--- config.mk ---
export PLATFORM = asap7
export DESIGN_NAME = serial_paralelo
export DESIGN_NICKNAME = d
export VERILOG_FILES = /design/src/rtl/serial_paralelo_pkg.sv /design/src/rtl/serial_paralelo_deserializador_byte.sv /design/src/rtl/serial_paralelo.sv
export SDC_FILE = /design/constraint.sdc
export NUM_CORES = 1
export LEC_CHECK = 0
export ABC_AREA = 1
export BUFFER_PORTS_ARGS = -buffer_cell BUFx2_ASAP7_75t_R
export CORE_UTILIZATION = 35
export CORNER = TC
export CTS_CLUSTER_DIAMETER = 40
export DETAILED_ROUTE_END_ITERATION = 8
export GPL_TIMING_DRIVEN = 0
export PLACE_DENSITY_LB_ADDON = 0.1
export REMOVE_ABC_BUFFERS = 1
export SLEW_MARGIN = 20
export SYNTH_ARGS = -nofsm -noshare
export SYNTH_HDL_FRONTEND = slang
export SYNTH_SLANG_ARGS = --single-unit
--- constraint.sdc ---
# times in ps, capacitances in fF
create_clock -name clk -period 310 [get_ports clk]
set_clock_uncertainty 20 [all_clocks]
set_input_delay 0 -clock clk [delete_from_list [all_inputs] [get_ports clk]]
set_output_delay 0 -clock clk [all_outputs]
set_load 10 [all_outputs]
--- src/rtl/serial_paralelo_pkg.sv ---
`default_nettype none
// ============================================================================
// Module      : serial_paralelo_pkg
// Description : Shared constants for the serial-to-parallel front end and the
//               recirculation stage: alignment symbol, sync threshold, FSM
//               state encoding and lane count.
// Revision    : 1.0 - initial release
// ============================================================================
package serial_paralelo_pkg;

  // Alignment / idle symbol and number of consecutive COMs needed for lock
  localparam logic [7:0] c_COM       = 8'hBC;
  localparam int         c_BC_TARGET = 4;

  // Number of output lanes fed by the demux
  localparam int         c_NUM_LANES = 4;

  // FSM state encoding, shared with downstream stages and benches
  localparam logic [1:0] c_ST_SEARCH = 2'd0;
  localparam logic [1:0] c_ST_SYNC   = 2'd1;
  localparam logic [1:0] c_ST_ACTIVE = 2'd2;

  // Advance a lane pointer, wrapping after the last lane
  function automatic logic [1:0] next_lane(input logic [1:0] lane);
    return lane + 2'd1;
  endfunction

endpackage
`default_nettype wire

--- src/rtl/serial_paralelo_deserializador_byte.sv ---
`default_nettype none
// ============================================================================
// Module      : deserializador_byte
// Description : Serial-in shift register with a free-running 3-bit bit
//               counter. The counter is reloaded to 0 on the edge that
//               defines a byte boundary, so byte_done flags the eighth edge
//               after it, and every eighth edge thereafter.
// Ports       : clk       - rising-edge clock
//               reset     - asynchronous active-low reset
//               data_in   - serial input bit, MSB first
//               reload    - byte boundary lands on this edge
//               cand      - candidate byte {sr[6:0], data_in}
//               bit_cnt   - bit position within the current byte
//               byte_done - the current edge completes a byte (cand is it)
// Revision    : 1.0 - initial release
// ============================================================================
module deserializador_byte (
  input  logic       clk,
  input  logic       reset,
  input  logic       data_in,
  input  logic       reload,
  output logic [7:0] cand,
  output logic [2:0] bit_cnt,
  output logic       byte_done
);

  logic [7:0] r_sr;
  logic [2:0] r_bit_cnt;

  assign cand      = {r_sr[6:0], data_in};
  assign bit_cnt   = r_bit_cnt;
  assign byte_done = (r_bit_cnt == 3'd7);

  // The shift register runs in every state; only the counter is steered.
  always_ff @(posedge clk or negedge reset) begin
    if (!reset) begin
      r_sr      <= 8'h00;
      r_bit_cnt <= 3'd0;
    end else begin
      r_sr <= cand;
      if (reload) begin
        r_bit_cnt <= 3'd0;
      end else begin
        r_bit_cnt <= r_bit_cnt + 3'd1;
      end
    end
  end

endmodule
`default_nettype wire

--- src/rtl/serial_paralelo.sv ---
`default_nettype none
// ============================================================================
// Module      : serial_paralelo
// Description : Serial-to-parallel front end. Hunts for the COM symbol at any
//               bit offset, confirms lock after BC_TARGET consecutive COMs on
//               the byte grid, then deals non-COM bytes round-robin onto four
//               lanes. A COM while active is idle and restarts at lane 0.
// Ports       : clk                     - rising-edge clock
//               reset                   - asynchronous active-low reset
//               data_in                 - serial input, MSB first
//               data_out0..data_out3    - lane bytes, held until overwritten
//               valid_out0..valid_out3  - one-cycle new-byte pulse per lane
//               active                  - link synchronized
// Revision    : 1.0 - initial release
// ============================================================================
module serial_paralelo
  import serial_paralelo_pkg::*;
#(
  parameter logic [7:0] COM       = c_COM,
  parameter int         BC_TARGET = c_BC_TARGET
) (
  input  logic       clk,
  input  logic       reset,
  input  logic       data_in,
  output logic [7:0] data_out0,
  output logic [7:0] data_out1,
  output logic [7:0] data_out2,
  output logic [7:0] data_out3,
  output logic       valid_out0,
  output logic       valid_out1,
  output logic       valid_out2,
  output logic       valid_out3,
  output logic       active
);

  localparam logic [2:0] c_BC_TGT = 3'(BC_TARGET);

  logic [1:0] r_state;
  logic [2:0] r_bc_cnt;
  logic [1:0] r_lane_ptr;
  logic [7:0] r_data [c_NUM_LANES];
  logic [3:0] r_valid;
  logic       r_active;

  logic [1:0] w_nxt_state;
  logic [2:0] w_nxt_bc_cnt;
  logic [1:0] w_nxt_lane_ptr;
  logic       w_fwd;
  logic       w_reload;
  logic [7:0] w_cand;
  logic [2:0] w_bit_cnt;
  logic       w_byte_done;

  // Any COM seen while hunting fixes the byte grid on this edge.
  assign w_reload = (r_state == c_ST_SEARCH) && (w_cand == COM);

  deserializador_byte u_deser (
    .clk       (clk),
    .reset     (reset),
    .data_in   (data_in),
    .reload    (w_reload),
    .cand      (w_cand),
    .bit_cnt   (w_bit_cnt),
    .byte_done (w_byte_done)
  );

  always_comb begin
    w_nxt_state    = r_state;
    w_nxt_bc_cnt   = r_bc_cnt;
    w_nxt_lane_ptr = r_lane_ptr;
    w_fwd          = 1'b0;
    case (r_state)
      c_ST_SEARCH: begin
        if (w_cand == COM) begin
          w_nxt_bc_cnt = 3'd1;
          // A threshold of one COM locks straight away.
          if (c_BC_TGT == 3'd1) begin
            w_nxt_state    = c_ST_ACTIVE;
            w_nxt_lane_ptr = 2'd0;
          end else begin
            w_nxt_state = c_ST_SYNC;
          end
        end
      end
      c_ST_SYNC: begin
        if (w_byte_done) begin
          if (w_cand == COM) begin
            w_nxt_bc_cnt = r_bc_cnt + 3'd1;
            if (r_bc_cnt + 3'd1 == c_BC_TGT) begin
              w_nxt_state    = c_ST_ACTIVE;
              w_nxt_lane_ptr = 2'd0;
            end
          end else begin
            w_nxt_state  = c_ST_SEARCH;
            w_nxt_bc_cnt = 3'd0;
          end
        end
      end
      c_ST_ACTIVE: begin
        if (w_byte_done) begin
          if (w_cand == COM) begin
            w_nxt_lane_ptr = 2'd0;
          end else begin
            w_fwd          = 1'b1;
            w_nxt_lane_ptr = next_lane(r_lane_ptr);
          end
        end
      end
      default: begin
        w_nxt_state  = c_ST_SEARCH;
        w_nxt_bc_cnt = 3'd0;
      end
    endcase
  end

  always_ff @(posedge clk or negedge reset) begin
    if (!reset) begin
      r_state    <= c_ST_SEARCH;
      r_bc_cnt   <= 3'd0;
      r_lane_ptr <= 2'd0;
      r_valid    <= 4'b0000;
      r_active   <= 1'b0;
      for (int i = 0; i < c_NUM_LANES; i++) begin
        r_data[i] <= 8'h00;
      end
    end else begin
      r_state    <= w_nxt_state;
      r_bc_cnt   <= w_nxt_bc_cnt;
      r_lane_ptr <= w_nxt_lane_ptr;
      r_active   <= (w_nxt_state == c_ST_ACTIVE);
      r_valid    <= 4'b0000;
      if (w_fwd) begin
        r_data[r_lane_ptr]  <= w_cand;
        r_valid[r_lane_ptr] <= 1'b1;
      end
    end
  end

  assign data_out0  = r_data[0];
  assign data_out1  = r_data[1];
  assign data_out2  = r_data[2];
  assign data_out3  = r_data[3];
  assign valid_out0 = r_valid[0];
  assign valid_out1 = r_valid[1];
  assign valid_out2 = r_valid[2];
  assign valid_out3 = r_valid[3];
  assign active     = r_active;

endmodule
`default_nettype wire

## Word-level counts from Yosys, hierarchy flattened

Index checks and enable logic that the tools add are counted.

| storage, ports and cells | value |
|---|---|
| bits in registers | 54 |
| bits of input ports | 3 |
| output and inout port bits | 37 |
| logic and storage cells | 63 |

| cells by class | value |
|---|---|
| $add $sub $neg | 3 |
| magnitude comparators | 4 |
| equality and inequality tests | 11 |
| muxes and demuxes | 25 |
| bitwise gates (word level) | 2 |
| reduce and logical (&&, ||, !) cells | 7 |

Operator list:

| operator | count |
|---|---|
| $bwmux 32 | 1 |
| $mux 2 | 9 |
| $demux 8 s2 | 1 |
| $mux 3 | 4 |
| $pmux 3 s3 | 1 |
| $eq 8x8->1 const B | 1 |
| $mux 8 | 1 |
| $add 3x1->3 const B | 2 |
| $eq 3x3->1 const B | 2 |
| $ne 2x1->1 const B | 3 |
| $pmux 2 s3 | 1 |
| $reduce_and 5->1 | 1 |
| $eq 2x2->1 const B | 2 |
| $mux 1 | 4 |
| $mux 4 | 1 |
| $ne 2x2->1 const B | 2 |
| $pmux 2 s2 | 1 |
| $ge 3x3->1 const B | 1 |
| $logic_and 1x1->1 | 3 |
| $lt 2x3->1 const B | 1 |
| $lt 3x1->1 const B | 1 |
| $not 2->3 | 1 |
| $reduce_and 3->1 | 1 |
| $add 2x1->2 const B | 1 |
| 6 further kinds | 6 |

## Depth between registers and ports, before layout

Gate-level depths: netlist of run 1.

| logic depth | value |
|---|---|
| depth in word-level cells | 7 |
| gate-level depth with buffers | 8 |

## By module

Synthesis of run 1 repeated with hierarchy kept, for this count alone.

| unflattened totals | value |
|---|---|
| cells, all modules | 303 |
| area, all modules | 47.108 sq um |

Modules (own cells, without submodules):

| module | times used | cells each | area an instance (sq um) |
|---|---|---|---|
| serial_paralelo | 1 | 273 | 41.815 |
| deserializador_byte | 1 | 30 | 5.293 |

## Worst setup path after synthesis of run 1

Ideal clock, no wire load.

| timing | value |
|---|---|
| kind | register to register |
| from | reg active (netlist name) |
| to | reg r_data (netlist bit data_out2[0]) |
| library setup time | 26.9 ps |
| data arrival time | 243.3 ps |
| required time | 263.1 ps |
| setup slack | 19.8 ps |
| stages on the path, launching flop included | 8 |
| clock period less this slack | 290.2 ps |
| path through | DFFASRHQNx1 INVx3 AND2x2 NAND2x2 NOR2x2 AND2x4 BUFx12f OAI21x1 |

RTL lines:

| what | RTL line | RTL |
|---|---|---|
| end signal, assigned by index | serial_paralelo.sv:133 | `r_data[r_lane_ptr] <= w_cand;` |
| end, declared | serial_paralelo.sv:41 | `logic [7:0] r_data [c_NUM_LANES];` |

## Worst setup path in the final report of run 1

| timing | value |
|---|---|
| from | reg u_deser.r_sr[5] |
| to | reg r_data (netlist bit data_out1[2]) |

| between the ends | value |
|---|---|
| word-level cells in the longest chain between the ends | 4 |

RTL lines:

| what | RTL line | RTL |
|---|---|---|
| start, declared | serial_paralelo_deserializador_byte.sv:27 | `logic [7:0] r_sr;` |
| start signal, assigned | serial_paralelo_deserializador_byte.sv:40 | `r_sr <= cand;` |
| $eq 8x8->1 | serial_paralelo.sv:101 | `if (w_cand == COM) begin` |
| $mux 1 | serial_paralelo.sv:101 |  |
| $mux 1 | serial_paralelo.sv:100 | `if (w_byte_done) begin` |
| $mux 1 | serial_paralelo.sv:72 | `case (r_state)` |

Every way passes these cells.
A chain may end at the register's enable or synchronous reset.

==> results of run 1 <==
per-layer routing:
layer / wire length [µm] / vias to the layer above / GRT usage (%)
M7: 0 / - / 0
M6: 0 / 0 / 0
M5: 17 / 0 / 1.50
M4: 42 / 27 / 1.70
M3: 340 / 81 / 10.9
M2: 279 / 1339 / 12.2
M1: - / 928 / -
final cells by class:
class	instances	area share (%)
flip-flops and latches	53	40.6
multi-input cells	132	33.2
repair buffers	60	10.3
inverters	54	5.04
tie cells	53	4.69
well taps	78	4.60
clock buffers	7	1.53
layout by cell type, fill, tap and decap left out, drive strengths merged:
cell / n
BUF: 67
INV: 54
DFFASRHQN: 53
TIEHI: 53
OAI21: 36
NAND3: 35
NOR2: 25
NAND2: 16
AND2: 9
AO21: 4
AND3: 2
AOI21: 2
OA21: 1
XOR2: 1
XNOR2: 1
flip-flops by register name, indices dropped and copies added, names as in the netlist:
| name | flops |
|---|---|
| active | 1 |
| r_state | 1 |
| u_deser.bit_cnt | 3 |
| data_out3 | 8 |
| r_lane_ptr | 2 |
| data_out2 | 8 |
| r_bc_cnt | 3 |
| data_out1 | 8 |
| r_valid | 4 |
| data_out0 | 8 |
| u_deser.r_sr | 7 |
through the flow:
stage                     setup TNS (ps)  area (µm²)  power [µW]  hold slack [ps]  util (%)
after global routing                   0        49.4         349             6.82      43.7
after CTS                              0        48.5         338             2.39      42.9
after floorplan                    -1724        41.2         226            -41.2         -
final                                  0        49.4         337             5.27      43.7
after detailed placement           -2252        46.3         235             3.20      40.9
after global placement             -2205        46.3         235             3.08      40.9
worst paths after layout:
check | slack [ps] | start | endpoint | cells after the start
worst max-delay path | 11 | u_deser.r_sr[5] | data_out1[2] | 8
worst min-delay path | 5 | reset | data_out3[4] | 6
worst max register to register | 11 | u_deser.r_sr[5] | data_out1[2] | 8
worst min register to register | 35 | data_out2[0] | data_out2[0] | 1
max in group asynchronous | 172 | reset | data_out2[5] | 8
min in group clk | 12 | data_in | u_deser.r_sr[0] | 5
worst min-delay path, stage by stage:
cell	delay, ps
BUFx2	13
BUFx2	15
BUFx2	16
BUFx2	15
BUFx2	15
BUFx2	44
power by group through the flow:
stage | Sequential, µW | Combinational (µW) | Clock, µW
2_1_floorplan | 184 | 42.2 | 0
3_3_place_gp | 185 | 50.4 | 0
3_5_place_dp | 185 | 50.7 | 0
4_1_cts | 179 | 52.1 | 107
5_1_grt | 179 | 58.1 | 112
6_report | 179 | 54.5 | 103
logic make-up after synthesis:
kind of cell,Yosys count
AO/OA/AOI/OAI,43
XOR/XNOR,2
buffers and inverters,65
flip-flops,53
other,1
AND/OR/NAND/NOR,86
repair_timing:
item | 4_1_cts | 5_1_grt
pin swaps | 2 | 1
endpoints found under the setup margin | 36 | 7
resized for setup | 1 | 0
setup buffers | 8 | 2
cloned | 1 | 0
endpoints found under the hold margin | 58 | 18
hold buffers | 6 | 3
==> run summary, run 1 <==
Area of the multi-input gates = 16.4 µm²
PwrDens = 6810 mW/mm²
Die Y = 12.8 µm
Worst path required time = 330 ps
Combinational Power Share = 16.2%
Initial drt markers = 30
Sequential share of the synthesized area = 49.3%
Drt total wl = 680 µm
Inst Count DP = 408
Ys flop type = DFFASRHQNx1
Synth area leaders = DFFASRHQNx1 (49%), NAND3x1 (14%), OAI21x1 (10%), INVx1 (5.4%), NOR2x1 (3.4%)
Class of the most critical setup path = reg -> reg
Die Area = 163 µm²
Max_slew headroom = 71.3%
Worst-Margin Slew = 91.9 ps
Synth area leader = DFFASRHQNx1
Clk Latency, worst-skew pair = 58 ps
Status = completed
Critical Path Slowest Stage Cell = DFFASRHQNx1
Clock share of power = 30.7%
Worst Slack Setup Final = 11.5 ps
Count of final setup violators = 0
Most common cell in the synthesized netlist = DFFASRHQNx1
Share of cells above drive strength 1 = 27.0%
Top cell type's share of synthesized area = 49.3%
Post-synth cell types = 24
Max Slew Vio Count = 0
Crit-path max FO = 11
Crit path max-delay family = simple AND/OR/NAND/NOR gates
Port Buf Inserts = 39
Final hold vios = 0
DR pass1 iterations = 3
FFs w/ async S/R, synth = 100%
Global route overflow = 0
XOR/XNOR Fraction of Synth Area = 0.788%
DR DRC count = 0
Internal power = 234 µW
Largest family of logic cells by synthesized area = simple AND/OR/NAND/NOR gates
Worst-path clk slew = 27 ps
Initial Util = 36.0%
Place WS = -64.7 ps
First-pass GRT wire length = 1.12 mm
Slowest cell delay on critical path = 76 ps
Worst hold path type = in -> async
Number of cell rows = 39
Layout Cells excl Fill = 437
P_leak = 0.0401 µW
Crit path cell chain = INVx4 -> NOR2x2 -> NAND2x2 -> NOR2x2 -> NOR2x2 -> BUFx6f -> NAND3x1 -> OAI21x1
Reg area = 20.1 µm²
Die width = 12.8 µm
Vias after detailed routing = 2375
Synthesized-area fraction occupied by adder cells = 0%
Clk buf depth = 2
DR vias/cell = 5.43
Compound-Gate Fraction of Synth Area = 12.0%
H-tree Lvls = 2
Wirelength per Cell = 1.56 µm
Clock period minus final worst setup slack = 299 ps
Top post-synthesis cells by count = DFFASRHQNx1 (53), INVx1 (50), OAI21x1 (36), NAND3x1 (35), NOR2x1 (16)
Yosys warns = 1
Net Switching = 103 µW
Max_cap viols = 0
Sw frac = 30.5%
Detailed Place HPWL = 455 µm
Synthesized flop and latch total = 53
Critical path buffer and inverter count = 2
Synthesized area per cell = 0.163 µm²
Antenna-violating nets left = 0
Ant. Diodes = 0
Fin nets = 362
Core area = 113 µm²
Vias in the first global route = 2215
RSZ-0062 raised after global routing = no
Most used cell, CP = NOR2x2
Post-Synthesis Cells = 250
Filler Cells Inserted = 591
Largest net degree at the start of global routing = 54
CTS tree = done
Flop pwr share = 53.2%
Period utilization = 96.3%
Worst Setup End Kind = flop
# clock sinks = 53
Startpoint Class = flop
Worst path arrival time = 319 ps
Worst vdd ir = 2.87 mV
CTS buffer count = 5
Area Growth Syn to Fin = 21.4%
Synthesized cell area = 40.7 µm²
Gr usage total = 5.39%
Root Buffer Master = BUFx4
IO Count = 40
Simple-gate portion of the synthesized area = 27.2%
GPL Wtd Cong = 0.520
Max frequency = 3350 MHz
Power figures use the tool's default switching activity.
==> run 2, diff against run 1 <==
--- a/config.mk
+++ b/config.mk
@@ -6,11 +6,11 @@
 export NUM_CORES = 1
 export LEC_CHECK = 0
 export ABC_AREA = 1
-export BUFFER_PORTS_ARGS = -buffer_cell BUFx2_ASAP7_75t_R
 export CORE_UTILIZATION = 35
 export CORNER = TC
 export CTS_CLUSTER_DIAMETER = 40
 export DETAILED_ROUTE_END_ITERATION = 8
+export DONT_BUFFER_PORTS = 1
 export GPL_TIMING_DRIVEN = 0
 export PLACE_DENSITY_LB_ADDON = 0.1
 export REMOVE_ABC_BUFFERS = 1
==> run summary, run 2 (synthesis gave the netlist of run 1 again) <==
Drt total wl = 699 µm (was 680 µm)
Fin nets = 326 (was 362)
Share of cells above drive strength 1 = 19.1% (was 27.0%)
Worst reg2reg path depth = 6 (was 8)
H-tree Lvls = 2 (unchanged)
Max_slew headroom = 69.3% (was 71.3%)
Place WS = -77.6 ps (was -64.7 ps)
Die width = 12.8 µm (unchanged)
Worst Slack Setup Final = 11.2 ps (was 11.5 ps)
Die Area = 163 µm² (unchanged)
Global route overflow = 0 (unchanged)
Startpoint Class = flop (unchanged)
CTS tree = done (unchanged)
Max Slew Vio Count = 0 (unchanged)
Gr usage total = 5.45% (was 5.39%)
Clock period minus final worst setup slack = 299 ps (about the same)
Wirelength per Cell = 1.74 µm (was 1.56 µm)
Initial Util = 36.0% (unchanged)
Period utilization = 96.4% (was 96.3%)
P_leak = 0.0352 µW (was 0.0401 µW)
Worst vdd ir = 2.28 mV (was 2.87 mV)
Area of the multi-input gates = 16.6 µm² (was 16.4 µm²)
Ant. Diodes = 0 (unchanged)
Core area = 113 µm² (unchanged)
Max frequency = 3350 MHz (about the same)
IO Count = 40 (unchanged)
GPL Wtd Cong = 0.505 (was 0.520)
Class of the most critical setup path = reg -> reg (unchanged)
Die Y = 12.8 µm (unchanged)
Reg area = 20.1 µm² (unchanged)
Initial drt markers = 32 (was 30)
Worst path required time = 330 ps (about the same)
DR DRC count = 0 (unchanged)
First-pass GRT wire length = 1.12 mm (about the same)
Worst-Margin Slew = 98.1 ps (was 91.9 ps)
Crit-path max FO = 9 (was 11)
Root Buffer Master = BUFx4 (unchanged)
CTS buffer count = 5 (unchanged)
Detailed Place HPWL = 458 µm (was 455 µm)
M4 wire length = 33 µm (was 42 µm)
Clk buf depth = 2 (unchanged)
Critical Path End = data_out1[3] (was data_out1[2])
Worst Setup End Kind = flop (unchanged)
FF-to-FF End = data_out1[3] (was data_out1[2])
Clk Latency, worst-skew pair = 59 ps (was 58 ps)
# clock sinks = 53 (unchanged)
Final hold vios = 0 (unchanged)
Vias after detailed routing = 2261 (was 2375)
Largest net degree at the start of global routing = 54 (unchanged)
Antenna-violating nets left = 0 (unchanged)
DR pass1 iterations = 3 (unchanged)
Count of final setup violators = 0 (unchanged)
Area Growth Syn to Fin = 15.2% (was 21.4%)
Port Buf Inserts = 0 (was 39)
Status = completed (unchanged)
Filler Cells Inserted = 593 (was 591)
Worst path arrival time = 319 ps (about the same)
R2r setup slk = 11 ps (about the same)
RSZ-0062 raised after global routing = no (unchanged)
Vias in the first global route = 2153 (was 2215)
Max_cap viols = 0 (unchanged)
Worst-path clk slew = 31 ps (was 27 ps)
Most frequent cells in the layout = DFFASRHQNx1 (53), TIEHIx1 (53), INVx1 (50) (unchanged)
PwrDens = 7280 mW/mm² (was 6810 mW/mm²)
Worst hold path type = in -> async (unchanged)
DR vias/cell = 5.62 (was 5.43)
Crit path launch = active (was u_deser.r_sr[5])
TNS Setup = 0 ps (unchanged)
Number of cell rows = 39 (unchanged)
M2 WL = 297 µm (was 279 µm)
WL M3 = 346 µm (was 340 µm)
RR Startpoint = active (was u_deser.r_sr[5])
## run 2: changes by cell type in the layout (fill, tap and decap cells not counted)
cell / previous run / this run
BUFx2: 49 / 11
BUFx10: 0 / 1
BUFx12f: 2 / 1
INVx3: 1 / 2
INVx4: 2 / 3
NOR2x2: 9 / 10
## run 2: through the flow
stage	instances	hold WS [ps]	total power [µW]	utilization [%]	instance area, µm²
global placement	369	-40.0	230	38.4	43.4
CTS	395	0.103	344	40.6	46.0
finish	402	3.54	341	41.5	46.9
floorplan	291	-41.2	226	-	41.2
detailed placement	369	-39.9	230	38.4	43.4
global route	402	5.27	354	41.5	46.9
## run 2: layer usage
layer | global-route usage [%] | share of wire (%) | up-vias
M2 | 12.8 | 42 | 1308
M4 | 1.60 | 4.7 | 29
M6 | 0 | 0 | 0
M7 | 0 | 0 | -
M3 | 10.6 | 49 | 66
M5 | 1.68 | 3.0 | 0
M1 | - | - | 858
## run 2: area by class of cell
| type | instances | area share, % |
|---|---|---|
| clock inverter | 2 | 0.342 |
| timing repair buffer | 23 | 4.94 |
| inverter | 54 | 5.32 |
| clock buffer | 6 | 1.46 |
| sequential | 53 | 42.8 |
| multi-input combinational | 133 | 35.3 |
| tap | 78 | 4.85 |
| tie | 53 | 4.94 |
## run 2: worst min-delay path by stage
| stage | slack, ps | from | endpoint |
|---|---|---|---|
| detailed placement | -40 | reset | r_valid[3] |
| global placement | -40 | reset | r_valid[3] |
| CTS | 0.1 | reset | data_out3[7] |
| floorplan | -41 | reset | active |
| finish | 4 | reset | data_out3[7] |
| global route | 5 | reset | data_out3[7] |
## run 2: power by group
group          leakage, µW  internal, µW  switching (µW)
logic               0.0241          20.0            34.2
clock network      0.00101          43.2            65.1
registers           0.0101           170            8.38
## run 2: repair_timing
item	4_1_cts	5_1_grt
gates resized for setup	1	1
setup buffers	9	1
cloned	1	1
hold buffers	8	3
endpoints found under the hold margin	68	19
setup endpoints to repair	36	30
pin swaps	2	1
## run 2: critical path: stages, from the launching register on
cell and delay, ps:
DFFASRHQNx1 76, INVx3 30, AND2x2 35, NAND2x2 33, NOR2x2 32, AND2x4 35, OAI21x1 15
==> run 3, diff against run 2 <==
--- a/config.mk
+++ b/config.mk
@@ -12,6 +12,7 @@
 export DETAILED_ROUTE_END_ITERATION = 8
 export DONT_BUFFER_PORTS = 1
 export GPL_TIMING_DRIVEN = 0
+export MAX_ROUTING_LAYER = M5
 export PLACE_DENSITY_LB_ADDON = 0.1
 export REMOVE_ABC_BUFFERS = 1
 export SLEW_MARGIN = 20
==> run summary, run 3 (synthesis gave the netlist of run 1 again) <==
Count of final setup violators = 0 (unchanged)
GR Util M3 = 10.7% (was 10.6%)
Place WS = -77.8 ps (was -77.6 ps)
Global route overflow = 0 (unchanged)
Die Area = 163 µm² (unchanged)
# clock sinks = 53 (unchanged)
Worst path required time = 331 ps (was 330 ps)
Area Growth Syn to Fin = 15.8% (was 15.2%)
TNS Setup = 0 ps (unchanged)
Grt M2 use = 12.8% (about the same)
Vias after detailed routing = 2269 (was 2261)
Number of cell rows = 39 (unchanged)
M4 wire length = 34 µm (was 33 µm)
Filler Cells Inserted = 594 (was 593)
Flop pwr share = 52.2% (was 52.4%)
Crit path launch = active (unchanged)
Initial drt markers = 31 (was 32)
Inst Count DP = 369 (unchanged)
Worst vdd ir = 2.31 mV (was 2.28 mV)
Drt total wl = 695 µm (was 699 µm)
Most frequent cells in the layout = DFFASRHQNx1 (53), TIEHIx1 (53), INVx1 (50) (unchanged)
Port Buf Inserts = 0 (unchanged)
Worst path arrival time = 319 ps (about the same)
CTS buffer count = 5 (unchanged)
Largest net degree at the start of global routing = 54 (unchanged)
CTS tree = done (unchanged)
First-pass GRT wire length = 1.12 mm (about the same)
Max_cap viols = 0 (unchanged)
Worst Slack Setup Final = 12.0 ps (was 11.2 ps)
Final hold vios = 0 (unchanged)
Share of cells above drive strength 1 = 19.4% (was 19.1%)
Class of the most critical setup path = reg -> reg (unchanged)
Root Buffer Master = BUFx4 (unchanged)
Initial Util = 36.0% (unchanged)
Clock period minus final worst setup slack = 298 ps (was 299 ps)
IO Count = 40 (unchanged)
Gr usage total = 7.11% (was 5.45%)
DR pass1 iterations = 3 (unchanged)
RR Startpoint = active (unchanged)
Sw frac = 31.6% (about the same)
Ant. Diodes = 0 (unchanged)
Internal power = 234 µW (about the same)
PwrDens = 7270 mW/mm² (was 7280 mW/mm²)
DR DRC count = 0 (unchanged)
Status = completed (unchanged)
Combinational Power Share = 16.1% (was 15.9%)
Vias in the first global route = 2151 (was 2153)
Worst Setup End Kind = flop (unchanged)
Clk Latency, worst-skew pair = 59 ps (about the same)
P_leak = 0.0356 µW (was 0.0352 µW)
Antenna-violating nets left = 0 (unchanged)
Busiest grt layer = M2 (unchanged)
Core area = 113 µm² (unchanged)
Total power = 343 µW (was 341 µW)
DR vias/cell = 5.63 (was 5.62)
Worst hold path type = in -> async (unchanged)
Net Switching = 108 µW (about the same)
M4 Track Usage GR = 1.60% (unchanged)
Clk buf depth = 2 (unchanged)
Fin nets = 327 (was 326)
M2 WL = 292 µm (was 297 µm)
Worst-Margin Slew = 98.1 ps (about the same)
Max frequency = 3360 MHz (was 3350 MHz)
Max_slew headroom = 69.4% (was 69.3%)
Detailed Place HPWL = 458 µm (unchanged)
Crit-path max FO = 9 (unchanged)
Max Slew Vio Count = 0 (unchanged)
RSZ-0062 raised after global routing = no (unchanged)
GPL Wtd Cong = 0.533 (was 0.505)
Util after Layout = 41.7% (was 41.5%)
Worst-path clk slew = 30 ps (was 31 ps)
Die width = 12.8 µm (unchanged)
Die Y = 12.8 µm (unchanged)
Layout Cells excl Fill = 403 (was 402)
Clock share of power = 31.7% (about the same)
Wirelength per Cell = 1.72 µm (was 1.74 µm)
WL M3 = 347 µm (was 346 µm)
H-tree Lvls = 2 (unchanged)
Startpoint Class = flop (unchanged)
Period utilization = 96.1% (was 96.4%)
==> run 3: cell count changes in the layout (fill, tap and decap cells not counted) <==
cell | previous run | this run
BUFx16f | 0 | 2
BUFx10 | 1 | 0
BUFx2 | 11 | 12
BUFx12f | 1 | 0
==> run 3: critical path: stages (launching register included) <==
cell and delay (ps):
DFFASRHQNx1 76, INVx3 30, AND2x2 35, NAND2x2 32, NOR2x2 32, AND2x4 35
OAI21x1 15
==> run 3: routing by layer <==
| metal | part of all wire (%) | up-vias |
|---|---|---|
| M7 | 0 | - |
| M6 | 0 | 0 |
| M5 | 2.9 | 0 |
| M4 | 4.9 | 29 |
| M3 | 50 | 70 |
| M2 | 42 | 1310 |
| M1 | - | 860 |
==> run 3: power by group through the flow <==
stage / combinational, µW / sequential (µW) / clock [µW]
finish: 55.1 / 179 / 109
global route: 58.5 / 179 / 117
detailed placement: 45.5 / 185 / 0
floorplan: 42.2 / 184 / 0
global placement: 45.3 / 184 / 0
CTS: 52.2 / 179 / 113
==> run 3: final timing paths <==
path | to | cells past startpoint | slack (ps)
setup / recovery | data_out1[3] | 6 | 12
max in group asynchronous | u_deser.bit_cnt[2] | 8 | 208
min in group clk | u_deser.r_sr[0] | 5 | 9
hold / removal | u_deser.r_sr[3] | 7 | 8
hold reg to reg | data_out0[3] | 1 | 34
setup reg to reg | data_out1[3] | 6 | 12
==> run 3: final cells by class <==
cell class	instances	area (µm²)	area share [%]
timing repair buffer	24	2.57	5.44
tap	78	2.27	4.82
sequential	53	20.1	42.6
clock inverter	2	0.160	0.340
tie	53	2.32	4.92
clock buffer	6	0.685	1.45
inverter	54	2.49	5.29
multi-input combinational	133	16.6	35.1
==> run 3: what timing repair did <==
| action | 4_1_cts | 5_1_grt |
|---|---|---|
| hold buffers | 8 | 4 |
| resized for setup | 1 | 1 |
| hold endpoints to repair | 68 | 30 |
| cloned | 1 | 1 |
| setup buffers | 9 | 1 |
| endpoints found under the setup margin | 36 | 29 |
| pin swaps | 2 | 1 |
==> run 3: per-stage QoR <==
stage,hold WS [ps],area (µm²)
after floorplan,-41.2,41.2
after global placement,-40.0,43.4
after detailed placement,-39.9,43.4
after CTS,0.111,46.0
after global routing,7.61,47.2
final,8.43,47.2
